File: src/rtl/centroid_update_8cen.sv
// Eight-entry centroid store: moves the winning centroid toward its observation by diff >>> LR_SHIFT.
// Optional macro UPDATE_MIN_STEP_EN forces a step of +/-1 when a nonzero diff would round to a zero step.
module centroid_update_8cen #(
    parameter int unsigned LR_SHIFT   = 4,
    parameter logic [15:0] RESET_STEP = 16'h2000
) (
    input  logic        clk,
    input  logic        rst_n,
    input  logic        in_valid,
    output logic        in_ready,
    input  logic [15:0] obs,
    input  logic [2:0]  arg,
    input  logic        init_we,
    input  logic [2:0]  init_addr,
    input  logic [15:0] init_data,
    output logic        upd_done,
    output logic        busy,
    output logic [15:0] a_000,
    output logic [15:0] a_001,
    output logic [15:0] a_010,
    output logic [15:0] a_011,
    output logic [15:0] a_100,
    output logic [15:0] a_101,
    output logic [15:0] a_110,
    output logic [15:0] a_111
);

    localparam int unsigned DW = 16;
    localparam int unsigned NC = 8;

    typedef enum logic [1:0] {
        IDLE  = 2'd0,
        CALC  = 2'd1,
        WRITE = 2'd2
    } state_e;

    state_e          state_q;
    logic [DW-1:0]   cen_q [NC];
    logic [DW-1:0]   obs_q;
    logic [DW-1:0]   nxt_q;
    logic [2:0]      arg_q;
    logic            upd_done_q;

    logic [DW-1:0]        cen_sel_c;
    logic signed [DW:0]   diff_c;
    logic signed [DW:0]   step_c;
    logic [DW-1:0]        nxt_c;

    // Step toward the observation; the result always lies between c and obs, so it never wraps.
    always_comb begin
        cen_sel_c = cen_q[arg_q];
        diff_c    = $signed({1'b0, obs_q}) - $signed({1'b0, cen_sel_c});
        step_c    = diff_c >>> LR_SHIFT;
`ifdef UPDATE_MIN_STEP_EN
        if ((diff_c != '0) && (step_c == '0)) begin
            step_c = diff_c[DW] ? '1 : (DW+1)'(1);
        end
`endif
        nxt_c     = DW'({1'b0, cen_sel_c} + $unsigned(step_c));
    end

    always_ff @(posedge clk or negedge rst_n) begin
        if (!rst_n) begin
            state_q    <= IDLE;
            obs_q      <= '0;
            arg_q      <= '0;
            nxt_q      <= '0;
            upd_done_q <= 1'b0;
            for (int k = 0; k < NC; k++) begin
                cen_q[k] <= DW'(k * RESET_STEP);
            end
        end else begin
            upd_done_q <= 1'b0;
            case (state_q)
                IDLE: begin
                    // Init writes take priority and block acceptance in the same cycle.
                    if (init_we) begin
                        cen_q[init_addr] <= init_data;
                    end else if (in_valid) begin
                        obs_q   <= obs;
                        arg_q   <= arg;
                        state_q <= CALC;
                    end
                end
                CALC: begin
                    nxt_q   <= nxt_c;
                    state_q <= WRITE;
                end
                WRITE: begin
                    cen_q[arg_q] <= nxt_q;
                    upd_done_q   <= 1'b1;
                    state_q      <= IDLE;
                end
                default: state_q <= IDLE;
            endcase
        end
    end

    assign in_ready = (state_q == IDLE) && !init_we;
    assign busy     = (state_q != IDLE);
    assign upd_done = upd_done_q;

    assign a_000 = cen_q[0];
    assign a_001 = cen_q[1];
    assign a_010 = cen_q[2];
    assign a_011 = cen_q[3];
    assign a_100 = cen_q[4];
    assign a_101 = cen_q[5];
    assign a_110 = cen_q[6];
    assign a_111 = cen_q[7];

endmodule

File: config.mk
export PLATFORM = ihp-sg13g2
export DESIGN_NAME = centroid_update_8cen
export DESIGN_NICKNAME = d
export VERILOG_FILES = /design/src/rtl/centroid_update_8cen.sv
export SDC_FILE = /design/constraint.sdc
export NUM_CORES = 1
export LEC_CHECK = 0
export BUFFER_PORTS_ARGS = -buffer_cell sg13g2_buf_4
export CAP_MARGIN = 20
export CORE_UTILIZATION = 35
export CTS_BUF_LIST = sg13g2_buf_8
export CTS_CLUSTER_DIAMETER = 60
export DETAILED_ROUTE_END_ITERATION = 12
export GPL_ROUTABILITY_DRIVEN = 1
export GPL_TIMING_DRIVEN = 0
export HOLD_SLACK_MARGIN = 0.03
export PLACE_DENSITY = 0.5
export RECOVER_POWER = 100
export SYNTH_ARGS = -nofsm -noshare
export SYNTH_HDL_FRONTEND = slang
export SYNTH_SLANG_ARGS = --single-unit
File: constraint.sdc
create_clock -name clk -period 3.6 [get_ports clk]
set_input_delay 0.72 -clock clk [delete_from_list [all_inputs] [get_ports clk]]
set_output_delay 0.72 -clock clk [all_outputs]
set_load 0.03 [all_outputs]
File: ihp-sg13g2_excerpts/config.mk
# Excerpt of ihp-sg13g2/config.mk
# A value set with ?= is a default, which the design's own settings replace.
export DONT_USE_CELLS += \
sg13g2_lgcp_1 \
sg13g2_sighold \
sg13g2_slgcp_1 \
sg13g2_dfrbp_2
export MIN_ROUTING_LAYER    ?= Metal2
export MAX_ROUTING_LAYER    ?= Metal5
File: ihp-sg13g2_excerpts/tech.lef
# Excerpt of ihp-sg13g2/lef/sg13g2_tech.lef
LAYER Metal2
  TYPE ROUTING ;
  DIRECTION VERTICAL ;
  PITCH 0.48 ;
  WIDTH 0.20 ;
END Metal2
LAYER Metal3
  TYPE ROUTING ;
  DIRECTION HORIZONTAL ;
  PITCH 0.42 ;
  WIDTH 0.20 ;
END Metal3
LAYER Metal4
  TYPE ROUTING ;
  DIRECTION VERTICAL ;
  PITCH 0.48 ;
  WIDTH 0.20 ;
END Metal4
LAYER Metal5
  TYPE ROUTING ;
  DIRECTION HORIZONTAL ;
  PITCH 0.42 ;
  WIDTH 0.20 ;
END Metal5
# Excerpt of ihp-sg13g2/lef/sg13g2_stdcell.lef
SITE CoreSite
  CLASS CORE ;
  SIZE 0.48 BY 3.78 ;
END CoreSite
File: ihp-sg13g2_excerpts/setRC.tcl
# Excerpt of ihp-sg13g2/setRC.tcl
# kohm/um and pF/um, for estimates until the routed wires are extracted.
set_layer_rc -layer Metal2 -resistance 2.53519E-03 -capacitance 1.69121E-04
set_layer_rc -layer Metal3 -resistance 1.54329E-03 -capacitance 1.82832E-04
set_layer_rc -layer Metal4 -resistance 6.31424E-04 -capacitance 1.66454E-04
set_layer_rc -layer Metal5 -resistance 6.84051E-04 -capacitance 8.57431E-05
set_wire_rc -signal -resistance 2.07259E-03 -capacitance 1.73072E-04
set_wire_rc -clock -resistance 2.48603E-03 -capacitance 1.44812E-04
File: ihp-sg13g2_excerpts/cells.lib
/* An excerpt, not the whole library; the values are those that the flow read. Cells: for some kinds
   of gate, the type with the most total area after synthesis. Some cells of the worst setup path
   after layout are included. Some of that path's arcs have their delay table, in full. Where
   several tables fit an arc's edges, the slowest sets its delay; tables that set no delay on this
   path are left out. The other tables are samples, cut to their first index points. Other cells,
   attributes and tables are omitted. */
/* ihp-sg13g2/lib/sg13g2_stdcell_typ_1p20V_25C.lib */
library (sg13g2_stdcell_typ_1p20V_25C) {
  delay_model : table_lookup;
  capacitive_load_unit (1,pf);
  leakage_power_unit : "1pW";
  time_unit : "1ns";
  voltage_unit : "1V";
  nom_temperature : 25;
  nom_voltage : 1.2;
  operating_conditions (sg13g2_stdcell_typ_1p20V_25C) {
    process : 1;
    temperature : 25;
    voltage : 1.2;
  }
  lu_table_template (TIMING_DELAY_7x7ds1) {
    variable_1 : input_net_transition;
    variable_2 : total_output_net_capacitance;
  }
  power_lut_template (passive_POWER_7x1ds1) {
    variable_1 : input_transition_time;
  }
  cell (sg13g2_a221oi_1) {
    area : 14.5152;
    pin (Y) {
      direction : "output";
      function : "!((A1*A2)+(B1*B2)+C1)";
      timing () {
        related_pin : "A2";
        timing_sense : negative_unate;
        timing_type : combinational;
        when : "(A1 * !B1 * !B2 * !C1)";
        cell_fall (TIMING_DELAY_7x7ds1) {
          index_1 ("0.0186, 0.0966, 0.174, 0.3294, 0.6408, 1.263, 2.5074");
          index_2 ("0.001, 0.0234, 0.039, 0.0648, 0.108, 0.18, 0.3");
          values ( \
            "0.0552026, 0.155315, 0.220844, 0.327872, 0.505909, 0.801355, 1.29329", \
            "0.0883934, 0.192661, 0.25844, 0.365528, 0.543579, 0.839288, 1.33081", \
            "0.112074, 0.226075, 0.293782, 0.401708, 0.579876, 0.87565, 1.36818", \
            "0.147756, 0.282244, 0.356759, 0.470356, 0.651347, 0.947513, 1.43954", \
            "0.198737, 0.371859, 0.460826, 0.589753, 0.785599, 1.09101, 1.58485", \
            "0.266986, 0.505638, 0.619567, 0.780686, 1.01003, 1.34929, 1.86871", \
            "0.356952, 0.690319, 0.850505, 1.06355, 1.35743, 1.76887, 2.35952" \
          );
        }
      }
    }
    pin (A1) {
      direction : "input";
      capacitance : 0.00296655;
    }
    pin (A2) {
      direction : "input";
      capacitance : 0.00300247;
    }
    pin (B1) {
      direction : "input";
      capacitance : 0.00292453;
    }
    pin (B2) {
      direction : "input";
      capacitance : 0.00302059;
    }
    pin (C1) {
      direction : "input";
      capacitance : 0.0028559;
    }
  }
  cell (sg13g2_a22oi_1) {
    area : 10.8486;
    cell_leakage_power : 138.865;
    pin (Y) {
      direction : "output";
      function : "!((A1*A2)+(B1*B2))";
    }
    pin (A1) {
      direction : "input";
      capacitance : 0.00310361;
    }
    pin (A2) {
      direction : "input";
      capacitance : 0.00309569;
    }
    pin (B1) {
      direction : "input";
      capacitance : 0.00303787;
    }
    pin (B2) {
      direction : "input";
      capacitance : 0.00301539;
    }
  }
  cell (sg13g2_buf_1) {
    area : 7.2576;
    cell_leakage_power : 110.317;
    pin (X) {
      direction : "output";
      function : "A";
    }
    pin (A) {
      direction : "input";
      capacitance : 0.00226339;
    }
  }
  cell (sg13g2_buf_4) {
    area : 14.5152;
    pin (X) {
      direction : "output";
      function : "A";
      timing () {
        related_pin : "A";
        timing_sense : positive_unate;
        timing_type : combinational;
        cell_fall (TIMING_DELAY_7x7ds1) {
          index_1 ("0.0186, 0.0966, 0.174, 0.3294, 0.6408, 1.263, 2.5074");
          index_2 ("0.001, 0.0936, 0.156, 0.2592, 0.432, 0.72, 1.2");
          values ( \
            "0.0624446, 0.126646, 0.162059, 0.219971, 0.3164, 0.47678, 0.744084", \
            "0.0998451, 0.165055, 0.200625, 0.258456, 0.354944, 0.515315, 0.782426", \
            "0.124525, 0.191821, 0.227359, 0.285247, 0.381483, 0.541902, 0.809068", \
            "0.159644, 0.231784, 0.267445, 0.325087, 0.421314, 0.581694, 0.848629", \
            "0.206049, 0.287523, 0.324136, 0.381138, 0.476863, 0.636349, 0.903047", \
            "0.260422, 0.356317, 0.393672, 0.451581, 0.546171, 0.704788, 0.970741", \
            "0.316414, 0.433542, 0.476436, 0.536923, 0.632485, 0.792146, 1.05667" \
          );
        }
      }
    }
    pin (A) {
      direction : "input";
      capacitance : 0.00370215;
    }
  }
  cell (sg13g2_dfrbpq_1) {
    area : 48.9888;
    cell_leakage_power : 510.516;
    pin (Q) {
      direction : "output";
      function : "IQ";
    }
    pin (CLK) {
      direction : "input";
      capacitance : 0.00276968;
      internal_power () {
        rise_power (passive_POWER_7x1ds1) {
          index_1 ("0.0186, 0.0966");
          values ( \
            "0.0110468, 0.0106605" \
          );
        }
      }
    }
    pin (D) {
      direction : "input";
      capacitance : 0.00141962;
    }
    pin (RESET_B) {
      direction : "input";
      capacitance : 0.00508666;
    }
    ff (IQ,IQN) {
      clear : "RESET_B'";
      clocked_on : "CLK";
      next_state : "D";
    }
  }
  cell (sg13g2_nand2_2) {
    area : 10.8864;
    pin (Y) {
      direction : "output";
      function : "!(A*B)";
      timing () {
        related_pin : "B";
        timing_sense : negative_unate;
        timing_type : combinational;
        cell_fall (TIMING_DELAY_7x7ds1) {
          index_1 ("0.0186, 0.0966, 0.174, 0.3294, 0.6408, 1.263, 2.5074");
          index_2 ("0.001, 0.0468, 0.078, 0.1296, 0.216, 0.36, 0.6");
          values ( \
            "0.0335398, 0.133185, 0.199677, 0.309473, 0.493418, 0.799786, 1.31017", \
            "0.0573555, 0.170153, 0.237361, 0.347459, 0.53152, 0.838136, 1.34871", \
            "0.0707263, 0.201703, 0.271956, 0.383336, 0.567648, 0.874229, 1.38559", \
            "0.0874377, 0.253501, 0.332187, 0.450887, 0.638709, 0.946017, 1.45676", \
            "0.109149, 0.33448, 0.431088, 0.567201, 0.771483, 1.08904, 1.60204", \
            "0.141235, 0.454795, 0.580609, 0.752435, 0.993675, 1.34648, 1.8855", \
            "0.190172, 0.620193, 0.797667, 1.02807, 1.33693, 1.76615, 2.37824" \
          );
        }
      }
    }
    pin (A) {
      direction : "input";
      capacitance : 0.00559162;
    }
    pin (B) {
      direction : "input";
      capacitance : 0.00571313;
    }
  }
  cell (sg13g2_nor2_1) {
    area : 7.2576;
    cell_leakage_power : 82.9235;
    pin (Y) {
      direction : "output";
      function : "!(A+B)";
    }
    pin (A) {
      direction : "input";
      capacitance : 0.00304068;
    }
    pin (B) {
      direction : "input";
      capacitance : 0.00291906;
    }
  }
}
## Yosys cells after proc, flatten, opt, wreduce, memory -nomap -nowiden

Index checks and enable logic that the tools add are counted.

- Add/subtract/negate cells: 2
- Magnitude comparators: 4
- Equal/unequal tests: 5
- Multiplexer cells: 15
- Bitwise logic cells: 3
- Reduce and logical (&&, ||, !) cells: 10

Operator list:

| cell | number |
|---|---|
| bitwise mux 128 bit | 2 |
| one-hot mux 128 bit (2 select lines) | 1 |
| 2-to-1 mux 128 bit | 1 |
| demux 16 bit (select 3 bit) | 2 |
| 2-to-1 mux 16 bit | 4 |
| binary-select mux 16 bit (select 3 bit) | 1 |
| subtractor 16 x 16 -> 17 bit | 1 |
| adder 16 bit | 1 |
| >= comparator 4 bit, second input constant | 2 |
| < comparator 4 x 1 -> 1 bit, second input constant | 2 |
| NOT 3 -> 4 bit | 2 |
| inequality test 2 bit, second input constant | 3 |
| 2-to-1 mux 2 bit | 2 |
| one-hot mux 2 bit (2 select lines) | 1 |
| AND reduction 2 bit | 2 |
| nonzero test 2 bit | 2 |
| logical AND 1 bit | 3 |
| AND reduction 3 bit | 1 |
| == test 2 x 1 -> 1 bit, second input constant | 1 |
| == test 2 bit, second input constant | 1 |
| zero test 2 bit | 1 |
| zero test 1 bit | 1 |
| 2-to-1 mux 1 bit | 1 |
| NOT 1 bit | 1 |

- Register bits: 166
- Input bits: 42
- Output and inout port bits: 131
- Logic and storage cells: 52

## Logic depth before layout (Yosys ltp)

- Depth after elaboration: 8
- Depth in mapped cells: 24
- Mapped depth without buffers: 18

## Least setup slack after synthesis

Ideal clock, no wire load.

- Path type: flip-flop to flip-flop
- Start point: register arg_q[0]
- End point: register nxt_q[14]
- Setup time: 0.128 ns
- Arrival time: 2.875 ns
- Required time: 3.472 ns
- Setup slack: 0.597 ns
- Stages on the path, launching flop included: 22
- Path buffers: 3
- Clock period less this slack: 3.003 ns
- Cell sequence: dfrbpq_1 buf_16 buf_16 mux2_1 a22oi_1 and4_2 nor3_2 nor3_2 a221oi_1 xor2_1 a221oi_1 o21ai_1 a21o_1 buf_4 a21oi_2 nor3_1 a221oi_1 a21oi_1 o21ai_1 nand4_1 a21o_1 o21ai_1

- Longest elaborated chain between the ends: 6

Ends and longest elaborated chain:

| element | RTL line | source |
|---|---|---|
| start, declared | 41 | `logic [2:0] arg_q;` |
| start signal, assigned | 81 | `arg_q <= arg;` |
| NOT 3 -> 4 bit (not written as such) * | 51 | `cen_sel_c = cen_q[arg_q];` |
| binary-select mux 16 bit (select 3 bit) * | 51 |  |
| 2-to-1 mux 16 bit (not written as such) * (2 in a row) | 51 |  |
| subtractor 16 x 16 -> 17 bit | 52 | `diff_c = $signed({1'b0, obs_q}) - $signed({1'b0, cen_sel_c});` |
| adder 16 bit * | 59 | `nxt_c = DW'({1'b0, cen_sel_c} + $unsigned(step_c));` |
| end signal, assigned | 86 | `nxt_q <= nxt_c;` |
| end, declared | 40 | `logic [DW-1:0] nxt_q;` |

Mark *: on every way between the ends. The rest lies on a longest branch, timed or not. The select of a mux whose other input is x is not followed.
A chain may end at the register's enable or synchronous reset.

## Worst setup path in the final report

- Start point: register arg_q[2]
- End point: register nxt_q[14]

The elaborated chain is that of the path after synthesis.

## Cells and area after synthesis, for the excerpt's cell types

Cells by type:

| library cell | number | total area (um^2) |
|---|---|---|
| dfrbpq_1 | 166 | 8132.1 |
| a22oi_1 | 171 | 1855.1 |
| nor2_1 | 152 | 1103.2 |
| buf_1 | 123 | 892.7 |
| a221oi_1 | 15 | 217.7 |
| buf_4 | 5 | 72.6 |
| other types (28) | 592 | 6330.4 |
| all cells | 1224 | 18603.8 |

## Slew, load and delay along the final worst setup path

With extracted wires. A load is pins plus wire; the timer also models wire resistance, so a delay can differ from the table's value at that load.

- Path type: flip-flop to flip-flop
- Launch clock arrival: 0.3047 ns

Arcs:

| library cell | arc | edge in and out | wire delay to the input (ns) | input transition (ns) | fanout | load capacitance (pF) | cell delay (ns) |
|---|---|---|---|---|---|---|---|
| dfrbpq_1 | CLK to Q | rise to fall | 0.0000 | 0.0242 | 1 | 0.0121 | 0.1840 |
| buf_8 | A to X | fall to fall | 0.0002 | 0.0455 | 7 | 0.0534 | 0.0940 |
| buf_8 | A to X | fall to fall | 0.0011 | 0.0350 | 3 | 0.0332 | 0.0822 |
| buf_8 | A to X | fall to fall | 0.0002 | 0.0277 | 8 | 0.0617 | 0.0876 |
| buf_4 | A to X | fall to fall | 0.0026 | 0.0380 | 3 | 0.0271 | 0.0898 |
| buf_8 | A to X | fall to fall | 0.0003 | 0.0347 | 8 | 0.0761 | 0.0954 |
| a221oi_1 | A2 to Y | fall to rise | 0.0005 | 0.0436 | 1 | 0.0292 | 0.3791 |
| buf_4 | A to X | rise to rise | 0.0013 | 0.4154 | 2 | 0.0124 | 0.2145 |
| buf_8 | A to X | rise to rise | 0.0001 | 0.0477 | 6 | 0.0246 | 0.0791 |
| a221oi_1 | A2 to Y | rise to fall | 0.0004 | 0.0264 | 3 | 0.0118 | 0.1070 |
| inv_1 | A to Y | fall to rise | 0.0000 | 0.1481 | 2 | 0.0072 | 0.0748 |
| o21ai_1 | A1 to Y | rise to fall | 0.0000 | 0.0584 | 1 | 0.0034 | 0.0709 |
| [3 not listed] | - | - | - | - | - | - | - |
| a21o_1 | A1 to X | rise to rise | 0.0002 | 0.1852 | 2 | 0.0114 | 0.1783 |
| nand2_2 | B to Y | rise to fall | 0.0001 | 0.0619 | 1 | 0.0064 | 0.0594 |
| xor2_1 | A to X | fall to fall | 0.0000 | 0.0456 | 3 | 0.0221 | 0.1555 |
| nor2_2 | A to Y | fall to rise | 0.0006 | 0.1507 | 2 | 0.0097 | 0.1031 |
| nand4_1 | C to Y | rise to fall | 0.0001 | 0.0685 | 1 | 0.0067 | 0.1416 |
| o21ai_1 | A2 to Y | fall to rise | 0.0001 | 0.1151 | 2 | 0.0106 | 0.1649 |
| buf_2 | A to X | rise to rise | 0.0001 | 0.1443 | 2 | 0.0112 | 0.1244 |
| a22oi_1 | A1 to Y | rise to fall | 0.0001 | 0.0385 | 2 | 0.0099 | 0.0914 |
| o21ai_1 | A1 to Y | fall to rise | 0.0001 | 0.0822 | 3 | 0.0149 | 0.1890 |
| nand4_1 | D to Y | rise to fall | 0.0002 | 0.1812 | 2 | 0.0096 | 0.1995 |
| a21o_1 | A1 to X | fall to fall | 0.0001 | 0.1462 | 1 | 0.0044 | 0.1447 |
| o21ai_1 | A2 to Y | fall to rise | 0.0000 | 0.0318 | 1 | 0.0023 | 0.0729 |

- Arrival time: 3.8550 ns
- Required time: 3.7771 ns
- Setup slack: -0.0780 ns

==> flow_metrics.env <==
export IMPL_nFillCells=3286
export IMPL_tritoncts="done"
export IMPL_num_antenna_cells=0
export IMPL_ys_top_cells_by_count="a22oi_1, dfrbpq_1, nor2_1"
export IMPL_drt_iter0_drc=930
export IMPL_tns_ps=-248
export IMPL_fin_crit_sh=1.02
export IMPL_worst_path_max_fanout=8
export IMPL_layout_setup_ws_ps=-77.9
export IMPL_violations="fanout limit, setup timing"
export IMPL_synth_seq_cells=166
export IMPL_htree_levels=5
export IMPL_drt_total_wl_mm=66.1
export IMPL_antenna_found_initial=0
export IMPL_ctsRootBufferMaster="buf_8"
export IMPL_vias=11013
export IMPL_status="finished with violations"
export IMPL_metal4_length_mm=3.32
export IMPL_yosysMostFrequentCell="a22oi_1"
export IMPL_clkSinkCount=166
export IMPL_cts_made_buffers=49
export IMPL_yosys_area_top_type="dfrbpq_1"
export IMPL_utilization=0.439
export IMPL_layout_drive_gt1_share=0.0958
export IMPL_setup_violations=5
export IMPL_r2r_start="arg_q[2]"
export IMPL_first_pass_iters=5
export IMPL_synth_area_um2=18600
export IMPL_cts_buffer_depth=3
export IMPL_ant_nets=0
export IMPL_fmax_ghz=0.272
export IMPL_drv_fanout=1
export IMPL_fp_dieH_um=266
export IMPL_hold_end="nxt_q[0]"
export IMPL_ys_seq_area_frac=0.437
export IMPL_holdBufCountCts=0
export IMPL_hp_start="nxt_q[0]"
export IMPL_clk_pin_slew_ps=30
export IMPL_gr_total_overflow=0
export IMPL_io_pins=173
export IMPL_path_class="flip-flop to flip-flop"
export IMPL_synthFlopType="dfrbpq_1"
export IMPL_synth_top_cell_area_share=0.437
export IMPL_dieArea_um2=70500
export IMPL_crit_path_top_delay_cell="a221oi_1"
export IMPL_start_util=0.357
export IMPL_wl_per_cell_um=41.1
export IMPL_grt_pass1_wl_mm=92.8
export IMPL_cp_start_kind="flip-flop"
export IMPL_worst_hold_path_type="flip-flop to flip-flop"
export IMPL_core_um2=52100
export IMPL_nets=1645
export IMPL_via_per_inst=6.85
export IMPL_reg2reg_to="nxt_q[14]"
export IMPL_critPathMaxStageDelay_ps=380
export IMPL_grt_usage=0.121
export IMPL_cp_data_required_time_ps=3780
export IMPL_numPortBuffers=170
export IMPL_finalHoldViolCount=0
export IMPL_drc_errors=0
export IMPL_hpwl_mm=52.6
export IMPL_arrival_ps=3860
export IMPL_ys_top_cells_by_area="dfrbpq_1, a22oi_1, a21oi_1"
export IMPL_syn_to_final_growth_pct=23.0
export IMPL_synth_distinct_cells=34
export IMPL_yosys_warnings=1
export IMPL_slew_headroom=0.706
export IMPL_metal2_length_mm=30.6
export IMPL_fin_crit_ps=3680
export IMPL_grt_max_degree=17
export IMPL_min_path_cells=2
export IMPL_vdd_drop_max_mv=12.2
export IMPL_cap_violations=0
export IMPL_p_leak_nw=1940
export IMPL_path_delay_family="compound AO/OA/AOI/OAI gates"
export IMPL_rsz0062_at_grt="true"
export IMPL_gp_congestion=0.503
export IMPL_taps=0
export IMPL_syn_nets=1266
export IMPL_tightest_slew_ps=738
export IMPL_critPathBufInv=11
export IMPL_path_common_cell="buf_8"
export IMPL_maxSlewViolCount=0
export IMPL_clock_skew_ps=7.33
export IMPL_hold_ws_ps=289
export IMPL_crit_path_end_kind="flip-flop"
export IMPL_powerDensity_nw_per_um2=443
export IMPL_rrSetupSlack_ps=-80
export IMPL_syn_inst=1224
export IMPL_grt_pass1_vias=11048
export IMPL_syn_mean_instance_area_um2=15.2
export IMPL_rows=60
export IMPL_clk_latency_ps=310
export IMPL_r2r_cells=26
export IMPL_wl_metal3_mm=31.9
export IMPL_die_w_um=266
routing by layer:
layer   global-route usage  part of all wire  up-vias
Metal1                   -                 -     5250
Metal5             0.00133            0.0043        -
Metal3               0.210              0.48      423
Metal2               0.273              0.46     5316
Metal4             0.00628             0.050       24
repair_timing:
item | CTS | global route
setup buffers | 39 | 16
resized for setup | 61 | 11
endpoints found under the setup margin | 10 | 7
pin swaps | 24 | 26
where the power goes:
part | switching, mW | internal [mW]
clock network | 0.617 | 1.00
logic | 2.82 | 1.96
registers | 0.368 | 3.37
total | 3.80 | 6.33
cell usage in the layout, fill, tap and decap left out, types with 42 or more instances in the layout:
cell type,Yosys,final
buf_8,1,58
and2_1,44,42
a21oi_1,122,120
buf_1,123,389
nand2_1,71,68
mux2_1,42,42
buf_4,5,51
o21ai_1,65,65
dfrbpq_1,166,164
nor2_1,152,151
a22oi_1,171,171
logic make-up after synthesis:
kind of cell / after synthesis / share of synthesized area
and+or+nand+nor: 399 / 0.180
DFF: 166 / 0.437
buffers and inverters: 178 / 0.0745
muxes: 53 / 0.0635
AOI/OAI and AO/OA: 386 / 0.212
xor gates and xnor gates: 42 / 0.0328
per-stage QoR:
step	cell area [um^2]	cells	power, mW	setup slack [ps]
2_1_floorplan	18600	1224	6.65	597
3_3_place_gp	21100	1394	8.21	-263
3_5_place_dp	21900	1508	8.35	-934
4_1_cts	23700	1597	10.4	5.01
5_1_grt	22900	1607	10.7	-264
6_report	22900	1607	10.1	-77.9
sequential cells by signal, indices dropped and copies added, names as in the netlist, 16 cells and up:
| signal | count |
|---|---|
| a_000 | 16 |
| a_001 | 16 |
| a_010 | 16 |
| a_011 | 16 |
| a_100 | 16 |
| a_101 | 16 |
| a_110 | 16 |
| a_111 | 16 |
| nxt_q | 16 |
| obs_q | 16 |
worst max path at each step:
stage,startpoint,endpoint,slack [ps],cells past startpoint
5_1_grt,arg_q[2],nxt_q[12],-260,27
2_1_floorplan,arg_q[0],nxt_q[14],600,21
3_5_place_dp,arg_q[0],nxt_q[12],-930,27
4_1_cts,arg_q[1],nxt_q[14],5,26
3_3_place_gp,arg_q[0],nxt_q[12],-260,22
6_report,arg_q[2],nxt_q[14],-80,26
layout make-up:
cell class                      count  area, um^2  share of cell area
Multi-Input combinational cell    880        9150               0.399
Sequential cell                   166        8140               0.355
Timing Repair Buffer              335        3030               0.132
Buffer                            138        1210              0.0530
Clock buffer                       49        1160              0.0505
Inverter                           33         180             0.00784
Clock inverter                      6        32.7             0.00143
worst min-delay path, stage by stage, from the launching register on:
cell,delay (ps)
dfrbpq_1,180
nand2_1,40
o21ai_1,40
Note: power is estimated with default switching activity, not from simulation.
